===== config.mk =====
export PLATFORM = ihp-sg13g2
export DESIGN_NAME = sync_fifo_flex
export DESIGN_NICKNAME = d
export VERILOG_FILES = /design/src/rtl/fifo_pkg.sv /design/src/rtl/fifo_mem.sv /design/src/rtl/sync_fifo_flex.sv
export SDC_FILE = /design/constraint.sdc
export NUM_CORES = 1
export LEC_CHECK = 0
export BUFFER_PORTS_ARGS = -buffer_cell sg13g2_buf_2
export CAP_MARGIN = 20
export CORE_MARGIN = 20
export CORE_UTILIZATION = 65
export DETAILED_ROUTE_END_ITERATION = 10
export GPL_ROUTABILITY_DRIVEN = 0
export GPL_TIMING_DRIVEN = 0
export PLACE_DENSITY = 0.95
export SLEW_MARGIN = 20
export SYNTH_ARGS = -nofsm -noshare
export SYNTH_HDL_FRONTEND = slang
export SYNTH_SLANG_ARGS = --single-unit

===== constraint.sdc =====
create_clock -name clk -period 2.22 [get_ports clk]
set_input_delay 0.555 -clock clk [delete_from_list [all_inputs] [get_ports clk]]
set_output_delay 0.555 -clock clk [all_outputs]
set_load 0.1 [all_outputs]

===== src/rtl/fifo_pkg.sv =====
// Shared FIFO definitions: address-width helper, default thresholds and the
// per-cycle operation encoding. Intended for reuse by the async FIFO as well.
package fifo_pkg;

  localparam int DEF_WIDTH     = 8;
  localparam int DEF_DEPTH     = 16;
  localparam int DEF_AE_LEVEL  = 2;
  localparam int DEF_AF_MARGIN = 2;

  // Encoded as {read_accepted, write_accepted} so the cast below is direct.
  typedef enum logic [1:0] {
    OP_IDLE  = 2'b00,
    OP_WRITE = 2'b01,
    OP_READ  = 2'b10,
    OP_BOTH  = 2'b11
  } fifo_op_e;

  // Ceiling log2, evaluated at elaboration time for address widths.
  function automatic int clog2(input int n);
    int r;
    r = 0;
    for (int i = 0; i < 31; i++) begin
      if ((1 << i) < n) r = i + 1;
    end
    return r;
  endfunction

  function automatic fifo_op_e fifo_op(input logic wr_acc, input logic rd_acc);
    return fifo_op_e'({rd_acc, wr_acc});
  endfunction

endpackage


===== src/rtl/fifo_mem.sv =====
// Simple dual-port FIFO storage: synchronous write, asynchronous read.
module fifo_mem #(
  parameter int WIDTH  = 8,
  parameter int DEPTH  = 16,
  parameter int ADDR_W = 4
) (
  input  logic              clk,
  input  logic              wr_en,
  input  logic [ADDR_W-1:0] wr_addr,
  input  logic [WIDTH-1:0]  wr_data,
  input  logic [ADDR_W-1:0] rd_addr,
  output logic [WIDTH-1:0]  rd_data
);

  logic [WIDTH-1:0] r_mem [DEPTH];

  // NOTE: storage has no reset so it maps onto RAM; the pointers guarantee
  // no location is read before it has been written.
  always_ff @(posedge clk) begin
    if (wr_en) r_mem[wr_addr] <= wr_data;
  end

  assign rd_data = r_mem[rd_addr];

endmodule


===== src/rtl/sync_fifo_flex.sv =====
// Parametrised single-clock FIFO with optional first-word-fall-through,
// programmable almost thresholds, occupancy count and sticky error flags.
module sync_fifo_flex
  import fifo_pkg::*;
#(
  parameter int WIDTH    = DEF_WIDTH,
  parameter int DEPTH    = DEF_DEPTH,
  parameter int AF_LEVEL = DEPTH - DEF_AF_MARGIN,
  parameter int AE_LEVEL = DEF_AE_LEVEL,
  parameter bit FWFT     = 1'b0
) (
  input  logic                   clk,
  input  logic                   rst_n,
  input  logic                   wr_en,
  input  logic [WIDTH-1:0]       wr_data,
  input  logic                   rd_en,
  output logic [WIDTH-1:0]       rd_data,
  output logic                   rd_valid,
  output logic                   full,
  output logic                   empty,
  output logic                   almost_full,
  output logic                   almost_empty,
  output logic [clog2(DEPTH):0]  count,
  input  logic                   err_clr,
  output logic                   overflow,
  output logic                   underflow
);

  localparam int ADDR_W = clog2(DEPTH);
  localparam int CNT_W  = ADDR_W + 1;
  localparam logic [CNT_W-1:0] AF_THR = CNT_W'(AF_LEVEL);
  localparam logic [CNT_W-1:0] AE_THR = CNT_W'(AE_LEVEL);

  logic [CNT_W-1:0] r_wr_ptr;
  logic [CNT_W-1:0] r_rd_ptr;
  logic [CNT_W-1:0] r_count;
  logic             r_overflow;
  logic             r_underflow;

  logic             w_full;
  logic             w_empty;
  logic             w_wr_acc;
  logic             w_rd_acc;
  fifo_op_e         w_op;
  logic [WIDTH-1:0] w_head;

  // Same low bits with opposite wrap bits means the writer is one lap ahead.
  assign w_empty  = (r_wr_ptr == r_rd_ptr);
  assign w_full   = (r_wr_ptr[ADDR_W-1:0] == r_rd_ptr[ADDR_W-1:0]) &&
                    (r_wr_ptr[ADDR_W] != r_rd_ptr[ADDR_W]);
  assign w_wr_acc = wr_en && !w_full;
  assign w_rd_acc = rd_en && !w_empty;
  assign w_op     = fifo_op(w_wr_acc, w_rd_acc);

  fifo_mem #(
    .WIDTH  (WIDTH),
    .DEPTH  (DEPTH),
    .ADDR_W (ADDR_W)
  ) u_mem (
    .clk     (clk),
    .wr_en   (w_wr_acc),
    .wr_addr (r_wr_ptr[ADDR_W-1:0]),
    .wr_data (wr_data),
    .rd_addr (r_rd_ptr[ADDR_W-1:0]),
    .rd_data (w_head)
  );

  // NOTE: sequential state uses non-blocking assignments so every register
  // samples pre-edge values regardless of block ordering.
  always_ff @(posedge clk or negedge rst_n) begin
    if (!rst_n) begin
      r_wr_ptr <= '0;
      r_rd_ptr <= '0;
      r_count  <= '0;
    end else begin
      if (w_wr_acc) r_wr_ptr <= r_wr_ptr + 1'b1;
      if (w_rd_acc) r_rd_ptr <= r_rd_ptr + 1'b1;
      case (w_op)
        OP_WRITE: r_count <= r_count + 1'b1;
        OP_READ:  r_count <= r_count - 1'b1;
        default:  r_count <= r_count;
      endcase
    end
  end

  // A new rejection outranks a clear arriving in the same cycle.
  always_ff @(posedge clk or negedge rst_n) begin
    if (!rst_n) begin
      r_overflow  <= 1'b0;
      r_underflow <= 1'b0;
    end else begin
      if (wr_en && w_full)      r_overflow <= 1'b1;
      else if (err_clr)         r_overflow <= 1'b0;

      if (rd_en && w_empty)     r_underflow <= 1'b1;
      else if (err_clr)         r_underflow <= 1'b0;
    end
  end

  generate
    if (FWFT) begin : g_fwft
      // Head word is presented as soon as it exists; rd_en only pops it.
      assign rd_valid = !w_empty;
      assign rd_data  = w_empty ? '0 : w_head;
    end else begin : g_std
      logic [WIDTH-1:0] r_rd_data;
      logic             r_rd_valid;

      always_ff @(posedge clk or negedge rst_n) begin
        if (!rst_n) begin
          r_rd_data  <= '0;
          r_rd_valid <= 1'b0;
        end else begin
          r_rd_valid <= w_rd_acc;
          if (w_rd_acc) r_rd_data <= w_head;
        end
      end

      assign rd_valid = r_rd_valid;
      assign rd_data  = r_rd_data;
    end
  endgenerate

  assign full         = w_full;
  assign empty        = w_empty;
  assign count        = r_count;
  assign almost_full  = (r_count >= AF_THR);
  assign almost_empty = (r_count <= AE_THR);
  assign overflow     = r_overflow;
  assign underflow    = r_underflow;

endmodule


==> results.md, run 1 <==
Synth
• **proportion of synthesized area in mux cells** 0.2750
• **synth warn** 1
• **post-synthesis compound-gate area fraction** 0.02355
• **cell area after synthesis** 13620 µm²
• **main combinational cell family by area after synthesis** multiplexers
• **leading cell types by total area after synthesis** sg13g2_dfrbpq_1 55%, sg13g2_mux2_1 21%, sg13g2_mux4_1 6.7%
• **distinct cell type count after synthesis** 31
• **Most used DFF post-synth** sg13g2_dfrbpq_1
• **share of the yosys chip area belonging to registers** 0.5540
• **synthesized area per cell** 24.67 µm²
• **synthesized instance count** 552
• **number of synthesized register bits** 154
• **Simple-Gate Fraction of Synth Area** 0.06595
• **proportion of netlist area held by the largest area contributor** 0.5540
• **post-synthesis share of cell area spent on xor and xnor gates** 0.02132
• **cell type with the highest aggregate area in the netlist** sg13g2_dfrbpq_1

Clocking
• **Root Driver** sg13g2_buf_8
• **maximum root-to-sink buffer count** 3
• **# hold bufs at CTS** 0
• **number of gates resized after cts** 0
• **clock-pin slew on the worst setup and hold paths** 0.03 ns
• **postcts setup bufs** 0
• **Worst-Skew Late Latency** 0.37 ns
• **clock tree from TritonCTS** done
• **number of sinks handled by clock tree synthesis** 154
• **number of buffers inserted during clock tree synthesis** 49
• **number of levels in the clock H-tree** 5

Pwr
• **part of the total power dissipated in sequential elements** 0.455
• **logic gate share of total power** 0.314
• **P_sw** 0.003608 W
• **Clock power frac** 0.231
• **total design power** 0.01340 W
• **Max VDD drop** 13650 µV
• **switch share** 0.2693
• **areal power density over the cells** 809.1 nW/µm²
• **static power due to leakage** 385.4 nW
• **Pint** 0.009790 W

STA
• **number of max-fanout violations in the final report** 1
• **worst hold slack** 0.3074 ns
• **number of endpoints failing setup at the final stage** 0
• **Fin Setup TNS** 0 ns
• **time the final worst path needs with I/O delays and setup** 2.144 ns
• **number of endpoints with negative hold slack in the final report** 0
• **post-route clock period utilization** 0.9657
• **Max Transition Viols Final** 0
• **Tightest Pin Transition** 0.4670 ns
• **max-slew headroom at the worst pin** 0.8138
• **FMAX** 466.5 MHz
• **worst clock skew** 0.01547 ns
• **RSZ-0062 raised after global routing** false

Finish
• **Post-Layout Inst Area** 16560 µm²
• **Diodes inserted** 0
• **Non-Filler Instances** 790
• **fraction of layout instances using a drive strength above 1** 0.1481
• **relative area change from synthesis to final layout** 21.60%
• **nets@finish** 799
• **number of fill cells** 620

Outcome
• **violations in the final reports** fanout limit
• **result of the run** finished with violations

Placement
• **post-place instance area** 15000 µm²
• **Post-DP HPWL** 18.39 mm
• **port buffer count** 23
• **number of instances in the placed design** 735

Critical path
• **arrival time reported for the critical path endpoint** 2.38 ns
• **highest fanout seen on the critical path** 8
• **count of buffer and inverter cells on the critical path** 4
• **Critical Path, Cell by Cell** buf_2, buf_1, buf_4, buf_1, mux4_1, nand2b_1, a22oi_1, a21oi_1
• **required time of the worst setup path** 2.46 ns
• **sort of element at the end of the critical path** flop
• **launching element type of the critical path** flop
• **kind of cell adding the most delay to the critical path** buffers and inverters
• **library cell appearing most often on the critical path** sg13g2_buf_1
• **crit-path max cell delay** 0.39 ns
• **Worst Path Class, Setup** flop to flop
• **CP max stage cell** sg13g2_buf_1

Detailed routing
• **Routed WL per cell** 34.91 µm
• **number of nets still failing antenna checks after routing** 0
• **per-cell via count in the routed design** 6.505
• **total routed wirelength** 27.58 mm
• **DR pass1 iterations** 4
• **overall via count from detail_route** 5139
• **remaining design rule violation count** 0
• **count of routing violations after the opening detailed-route iteration** 267

GRT
• **maximum number of pins on one net before global-route repair** 17
• **total routing usage reported by global routing** 0.1106
• **total grt overflow** 0
• **via count of the first global-routing pass** 5178
• **number of antenna violations at the first check in global routing** 0
• **wire length of the first global-routing pass** 41.16 mm

Floorplan
• **Starting Density** 0.6740
• **number of tap cells inserted** 0
• **Die Ht** 184.8 µm
• **horizontal die dimension** 184.8 µm
• **row cnt** 37
• **I/O pin count** 33
• **Core Box Area** 20210 µm²
• **area of the die** 34130 µm²

Job
• **maxcap violations** 0

Worst hold path
• **kind of path behind the tightest hold check** flop to flop

metrics by stage:
step / util / setup WS [ns]
finish: 0.8195 / 0.07621
CTS: 0.8184 / 0.01418
global placement: 0.7304 / 0.7013
detailed placement: 0.7423 / 0.03223
global route: 0.8195 / 0.03026
floorplan: - / 0.3175
worst paths after layout:
kind                               end  slack (ns)         from  depth (start not counted)
setup / recovery            rd_data[5]        0.08  r_rd_ptr[1]                          8
hold / removal              rd_data[2]        0.31   rd_data[2]                          2
setup reg to reg            rd_data[5]        0.08  r_rd_ptr[1]                          8
hold reg to reg             rd_data[2]        0.31   rd_data[2]                          2
max in group asynchronous   rd_data[1]        0.97        rst_n                          4
min in group asynchronous  r_wr_ptr[2]        0.36        rst_n                          1
registers in the layout (all words and copies together) (netlist names):
name	cells
count	5
overflow	1
r_rd_ptr	5
r_wr_ptr	5
rd_data	8
rd_valid	1
u_mem.r_mem	128
underflow	1
power groups by stage:
| stage | Clock [W] | Combinational, W | Sequential (W) |
|---|---|---|---|
| after floorplan | 0 | 0.00279 | 0.00636 |
| after global placement | 0 | 0.00385 | 0.00600 |
| after detailed placement | 0 | 0.00408 | 0.00609 |
| after CTS | 0.00309 | 0.00416 | 0.00608 |
| after global routing | 0.00323 | 0.00442 | 0.00617 |
| final | 0.00309 | 0.00421 | 0.00609 |
cells in the final DEF, fill, tap and decap left out, types with 9 or more instances in the layout:
cell,count
sg13g2_buf_8,45
sg13g2_nand2_1,9
sg13g2_nand2b_1,13
sg13g2_tiehi,128
sg13g2_xnor2_1,13
sg13g2_dfrbpq_1,154
sg13g2_buf_16,17
sg13g2_buf_2,32
sg13g2_nor3_1,12
sg13g2_buf_1,60
sg13g2_mux2_1,156
sg13g2_a21oi_1,9
sg13g2_a22oi_1,11
sg13g2_inv_1,15
sg13g2_nor2_1,31
sg13g2_buf_4,12
sg13g2_mux4_1,24
worst min-delay path, stage by stage (launching register included):
cell and delay (ns):
sg13g2_dfrbpq_1 0.17, sg13g2_nor2_1 0.07, sg13g2_a21oi_1 0.03
Yosys cell counts, drive strengths merged (3+ instances only):
cell      n
mux2    156
dfrbpq  154
buf      61
nor2     31
mux4     24
nand2b   14
xnor2    13
a21oi    12
nor3     12
nor4     12
a22oi    11
inv      10
nand2     9
o21ai     7
xor2      7
nand3     6
nand4     4
and4      3
cell type report:
type	count	area, µm²	share of cell area
Buffer	61	756.6	0.04569
Clock buffer	49	1504	0.09083
Clock inverter	6	32.66	0.001972
Inverter	10	56.25	0.003397
Multi-Input combinational cell	326	5265	0.3180
Sequential cell	154	7544	0.4556
Tie cell	128	929.0	0.05610
Timing Repair Buffer	56	471.7	0.02849
per-layer routing:
metal,GRT usage,vias up,routed length [µm]
Metal3,0.1613,219,11260
Metal1,-,2463,-
Metal2,0.2888,2457,14640
Metal4,0.008103,0,1675
Metal5,0,-,0
cell families (layout without fill, tap and decap cells):
kind of cell           Yosys count  count (layout)
multiplexers                   180             180
flip-flops                     154             154
AND/OR/NAND/NOR                 95              95
buffers and inverters           71             182
AO/OA/AOI/OAI                   31              31
XOR/XNOR                        20              20
other                            1             128
(Power assumes the default switching activity.)
==> run 2, diff against run 1 <==
CORE_MARGIN = unset   (was 20)
PLACE_DENSITY = unset   (was 0.95)
PLACE_DENSITY_LB_ADDON = 0.1   (was unset)
==> results.md, run 2 (synthesis gave the netlist of run 1 again) <==
Outcome
• **result of the run** finished with violations
• **violations in the final reports** fanout limit

Clocking
• **maximum root-to-sink buffer count** 3
• **clock tree from TritonCTS** done
• **number of levels in the clock H-tree** 5
• **postcts setup bufs** 0
• **Worst-Skew Late Latency** 0.37 ns
• **number of gates resized after cts** 0
• **Root Driver** sg13g2_buf_8
• **clock-pin slew on the worst setup and hold paths** 0.03 ns
• **number of buffers inserted during clock tree synthesis** 49
• **number of sinks handled by clock tree synthesis** 154
• **# hold bufs at CTS** 0

Pwr
• **areal power density over the cells** 804.2 nW/µm²
• **Max VDD drop** 9649 µV
• **static power due to leakage** 375.6 nW

Critical path
• **crit-path max cell delay** 0.21 ns
• **required time of the worst setup path** 1.66 ns
• **highest fanout seen on the critical path** 8
• **launching element type of the critical path** flop
• **CP max stage cell** sg13g2_buf_4
• **count of buffer and inverter cells on the critical path** 4
• **library cell appearing most often on the critical path** sg13g2_buf_4
• **Critical Path, Cell by Cell** buf_8, buf_1, xnor2_1, nand4_1, buf_4, nor2_1, buf_4
• **Worst Path Class, Setup** flop to primary output
• **arrival time reported for the critical path endpoint** 1.58 ns
• **kind of cell adding the most delay to the critical path** buffers and inverters
• **sort of element at the end of the critical path** primary output

Detailed routing
• **per-cell via count in the routed design** 6.316
• **count of routing violations after the opening detailed-route iteration** 239
• **Routed WL per cell** 33.37 µm
• **routed length on Metal4** 1.075 mm
• **total routed wirelength** 26.40 mm
• **number of nets still failing antenna checks after routing** 0
• **remaining design rule violation count** 0
• **Routed Metal2 length** 14.51 mm
• **length of routed Metal3 wiring** 10.80 mm
• **DR pass1 iterations** 4
• **overall via count from detail_route** 4996

GRT
• **wire length of the first global-routing pass** 39.64 mm
• **total grt overflow** 0
• **via count of the first global-routing pass** 5124
• **total routing usage reported by global routing** 0.1129
• **number of antenna violations at the first check in global routing** 0
• **maximum number of pins on one net before global-route repair** 17

STA
• **worst clock skew** 0.006706 ns
• **number of endpoints with negative hold slack in the final report** 0
• **post-route clock period utilization** 0.9609
• **number of endpoints failing setup at the final stage** 0
• **RSZ-0062 raised after global routing** false
• **Final WS setup** 0.08674 ns
• **number of max-fanout violations in the final report** 1
• **max-slew headroom at the worst pin** 0.8342
• **FMAX** 468.8 MHz
• **Tightest Pin Transition** 0.4158 ns
• **Fin Setup TNS** 0 ns
• **time the final worst path needs with I/O delays and setup** 2.133 ns
• **Max Transition Viols Final** 0

Finish
• **footprint of the multi-input gates** 5265 µm²
• **relative area change from synthesis to final layout** 21.58%
• **Post-Layout Inst Area** 16560 µm²
• **sequential cell area** 7544 µm²
• **fraction of layout instances using a drive strength above 1** 0.1479
• **Diodes inserted** 0
• **leading cell type in the layout, fill and taps excluded** sg13g2_mux2_1
• **nets@finish** 800
• **commonest non-fill, non-tap cells in the layout** 156 x sg13g2_mux2_1, 154 x sg13g2_dfrbpq_1, 128 x sg13g2_tiehi
• **number of fill cells** 676
• **number of flip-flops under the largest register name** 128
• **Biggest register** u_mem.r_mem

Floorplan
• **I/O pin count** 33
• **horizontal die dimension** 179.8 µm
• **row cnt** 37
• **Die Ht** 179.8 µm
• **number of tap cells inserted** 0
• **Core Box Area** 20210 µm²
• **Starting Density** 0.6740
• **area of the die** 32310 µm²

Placement
• **post-place instance area** 15010 µm²
• **Post-DP HPWL** 18.26 mm
• **port buffer count** 23
• **DP Worst Slack** 0.03723 ns

Job
• **maxcap violations** 0

Worst hold path
• **kind of path behind the tightest hold check** flop to flop

run 2: cell count changes in the layout (fill, tap and decap cells not counted):
cell          delta
sg13g2_buf_1     +1
sg13g2_buf_4     +1
sg13g2_buf_8     -1
run 2: path summary, 6_finish.rpt:
kind	cells past startpoint	slack, ns	end	from
hold reg to reg	2	0.30	rd_data[1]	rd_data[1]
setup / recovery	7	0.09	full	r_wr_ptr[2]
setup reg to reg	8	0.21	rd_data[5]	r_rd_ptr[1]
hold / removal	2	0.30	rd_data[1]	rd_data[1]
max in group asynchronous	4	1.24	count[4]	rst_n
min in group asynchronous	2	0.51	r_wr_ptr[0]	rst_n
run 2: stage by stage:
stage	power (W)	cells	util	hold slack, ns
final	0.01332	791	0.8194	0.3032
after global routing	0.01378	791	0.8194	0.3146
after CTS	0.01329	791	0.8187	0.3072
after detailed placement	0.01018	736	0.7427	0.2965
after global placement	0.009906	702	0.7304	0.2930
after floorplan	0.009155	679	-	0.2816
run 2: where the power goes:
| part | total, W | internal [W] | switching, W |
|---|---|---|---|
| combinational | 0.00415 | 0.00207 | 0.00209 |
| clock | 0.00309 | 0.00214 | 0.000944 |
| sequential | 0.00608 | 0.00557 | 0.000503 |
| total | 0.0133 | 0.00978 | 0.00353 |
run 2: layout make-up:
type,instances,area share
plain buffers,61,0.04569
clock buffers,49,0.09084
clock inverters,6,0.001972
inverters,10,0.003397
multi-input cells,326,0.3180
flip-flops and latches,154,0.4556
tie cells,128,0.05610
repair buffers,57,0.02838
run 2: routing by layer:
layer | up-vias | share of wire | GRT usage
Metal5 | - | 0.00049 | 0
Metal4 | 2 | 0.041 | 0.004054
Metal3 | 169 | 0.41 | 0.1633
Metal2 | 2350 | 0.55 | 0.2989
Metal1 | 2475 | - | -
run 2: worst reg2reg max path, delay by kind of cell (launching register included):
| family | cells | stage delay, ns |
|---|---|---|
| buf+inv | 4 | 0.99 |
| mux | 2 | 0.43 |
| compound gates | 2 | 0.27 |
| flops | 1 | 0.20 |
==> run 3, diff against run 2 <==
RECOVER_POWER = 50   (was unset)
==> results.md, run 3 (synthesis gave the netlist of run 1 again) <==
Floorplan
• **row cnt** 37
• **horizontal die dimension** 179.8 µm
• **Die Ht** 179.8 µm
• **area of the die** 32310 µm²
• **Core Box Area** 20210 µm²
• **Starting Density** 0.6740
• **I/O pin count** 33
• **number of tap cells inserted** 0

Outcome
• **result of the run** finished with violations
• **violations in the final reports** fanout limit

Clocking
• **number of gates resized after cts** 0
• **number of buffers inserted during clock tree synthesis** 49
• **maximum root-to-sink buffer count** 3
• **Worst-Skew Late Latency** 0.37 ns
• **clock tree from TritonCTS** done
• **postcts setup bufs** 0
• **Root Driver** sg13g2_buf_8
• **number of sinks handled by clock tree synthesis** 154
• **clock-pin slew on the worst setup and hold paths** 0.03 ns
• **# hold bufs at CTS** 0
• **number of levels in the clock H-tree** 5

Critical path
• **worst flop-to-flop path startpoint** r_rd_ptr[1]
• **required time of the worst setup path** 1.66 ns
• **Worst setup startpoint** r_wr_ptr[1]
• **sort of element at the end of the critical path** primary output
• **arrival time reported for the critical path endpoint** 1.56 ns
• **timing endpoint of the critical path** full
• **launching element type of the critical path** flop
• **highest fanout seen on the critical path** 8
• **Reg2Reg Depth** 8
• **FF-to-FF End** rd_data[5]
• **Worst Path Class, Setup** flop to primary output
• **Worst R2R Setup Slack** 0.21 ns

Finish
• **commonest non-fill, non-tap cells in the layout** 156 x sg13g2_mux2_1, 154 x sg13g2_dfrbpq_1, 128 x sg13g2_tiehi
• **number of flip-flops under the largest register name** 128
• **fraction of layout instances using a drive strength above 1** 0.1075
• **leading cell type in the layout, fill and taps excluded** sg13g2_mux2_1
• **nets@finish** 800
• **number of fill cells** 701
• **Biggest register** u_mem.r_mem
• **Diodes inserted** 0
• **relative area change from synthesis to final layout** 20.10%

STA
• **time the final worst path needs with I/O delays and setup** 2.120 ns
• **Max Transition Viols Final** 0
• **Fin Setup TNS** 0 ns
• **max-slew headroom at the worst pin** 0.8273
• **worst clock skew** 0.006037 ns
• **post-route clock period utilization** 0.9549
• **number of max-fanout violations in the final report** 1
• **FMAX** 471.7 MHz
• **number of endpoints failing setup at the final stage** 0
• **RSZ-0062 raised after global routing** false
• **worst hold slack** 0.3027 ns
• **number of endpoints with negative hold slack in the final report** 0
• **Tightest Pin Transition** 0.4330 ns

Detailed routing
• **Routed WL per cell** 33.34 µm
• **per-cell via count in the routed design** 6.335
• **overall via count from detail_route** 5011
• **remaining design rule violation count** 0
• **number of nets still failing antenna checks after routing** 0
• **DR pass1 iterations** 4
• **total routed wirelength** 26.37 mm
• **count of routing violations after the opening detailed-route iteration** 324

Placement
• **port buffer count** 23
• **Post-DP HPWL** 18.26 mm

GRT
• **total routing usage reported by global routing** 0.1129
• **number of antenna violations at the first check in global routing** 0
• **total grt overflow** 0
• **maximum number of pins on one net before global-route repair** 17
• **via count of the first global-routing pass** 5124
• **wire length of the first global-routing pass** 39.64 mm

Pwr
• **static power due to leakage** 379.1 nW
• **areal power density over the cells** 807.1 nW/µm²
• **Max VDD drop** 9534 µV

Worst hold path
• **kind of path behind the tightest hold check** flop to flop

Job
• **maxcap violations** 0

## run 3: worst min-delay path by stage
| stage | startpoint | end | slack [ns] | cells past startpoint |
|---|---|---|---|---|
| after CTS | rd_data[5] | rd_data[5] | 0.31 | 2 |
| after detailed placement | rd_data[5] | rd_data[5] | 0.30 | 2 |
| after global placement | r_wr_ptr[4] | r_wr_ptr[4] | 0.29 | 1 |
| final | rd_data[1] | rd_data[1] | 0.30 | 2 |
| after global routing | rd_data[1] | rd_data[1] | 0.31 | 2 |
| after floorplan | r_wr_ptr[4] | r_wr_ptr[4] | 0.28 | 1 |
## run 3: through the flow
stage	area [µm²]	total power [W]	cells	utilization	setup WS (ns)
after floorplan	14550	0.009155	679	-	0.3175
after global placement	14760	0.009906	702	0.7304	0.6839
after detailed placement	15010	0.01018	736	0.7427	0.03723
after CTS	16540	0.01329	791	0.8187	0.02462
after global routing	16360	0.01367	791	0.8095	0.005268
final	16360	0.01320	791	0.8095	0.1002
## run 3: area by class of cell
class,instances,area [µm²],share of cell area
buffer,61,633.2,0.03871
clock buffer,49,1504,0.09196
clock inverter,6,32.66,0.001997
inverter,10,56.25,0.003439
multi-input combinational,326,5216,0.3189
sequential,154,7544,0.4612
tie,128,929.0,0.05679
timing repair buffer,57,440.9,0.02696
## run 3: critical path, cell delays in order (launching register included)
cell             delay [ns]
sg13g2_dfrbpq_1        0.17
sg13g2_buf_1           0.11
sg13g2_buf_1           0.19
sg13g2_xnor2_1         0.14
sg13g2_nand4_1         0.14
sg13g2_buf_4           0.13
sg13g2_nor2_1          0.11
sg13g2_buf_4           0.21
## run 3: metal layers
metal   GRT usage  vias up  routed length (µm)
Metal3     0.1633      173               10820
Metal1          -     2478                   -
Metal5          0        -                  24
Metal2     0.2989     2357               14420
Metal4   0.004054        3                1109
## run 3: power breakdown
part / internal, W / switching, W
clock network: 0.00214 / 0.000939
logic: 0.00198 / 0.00207
registers: 0.00557 / 0.000500
total: 0.00970 / 0.00350
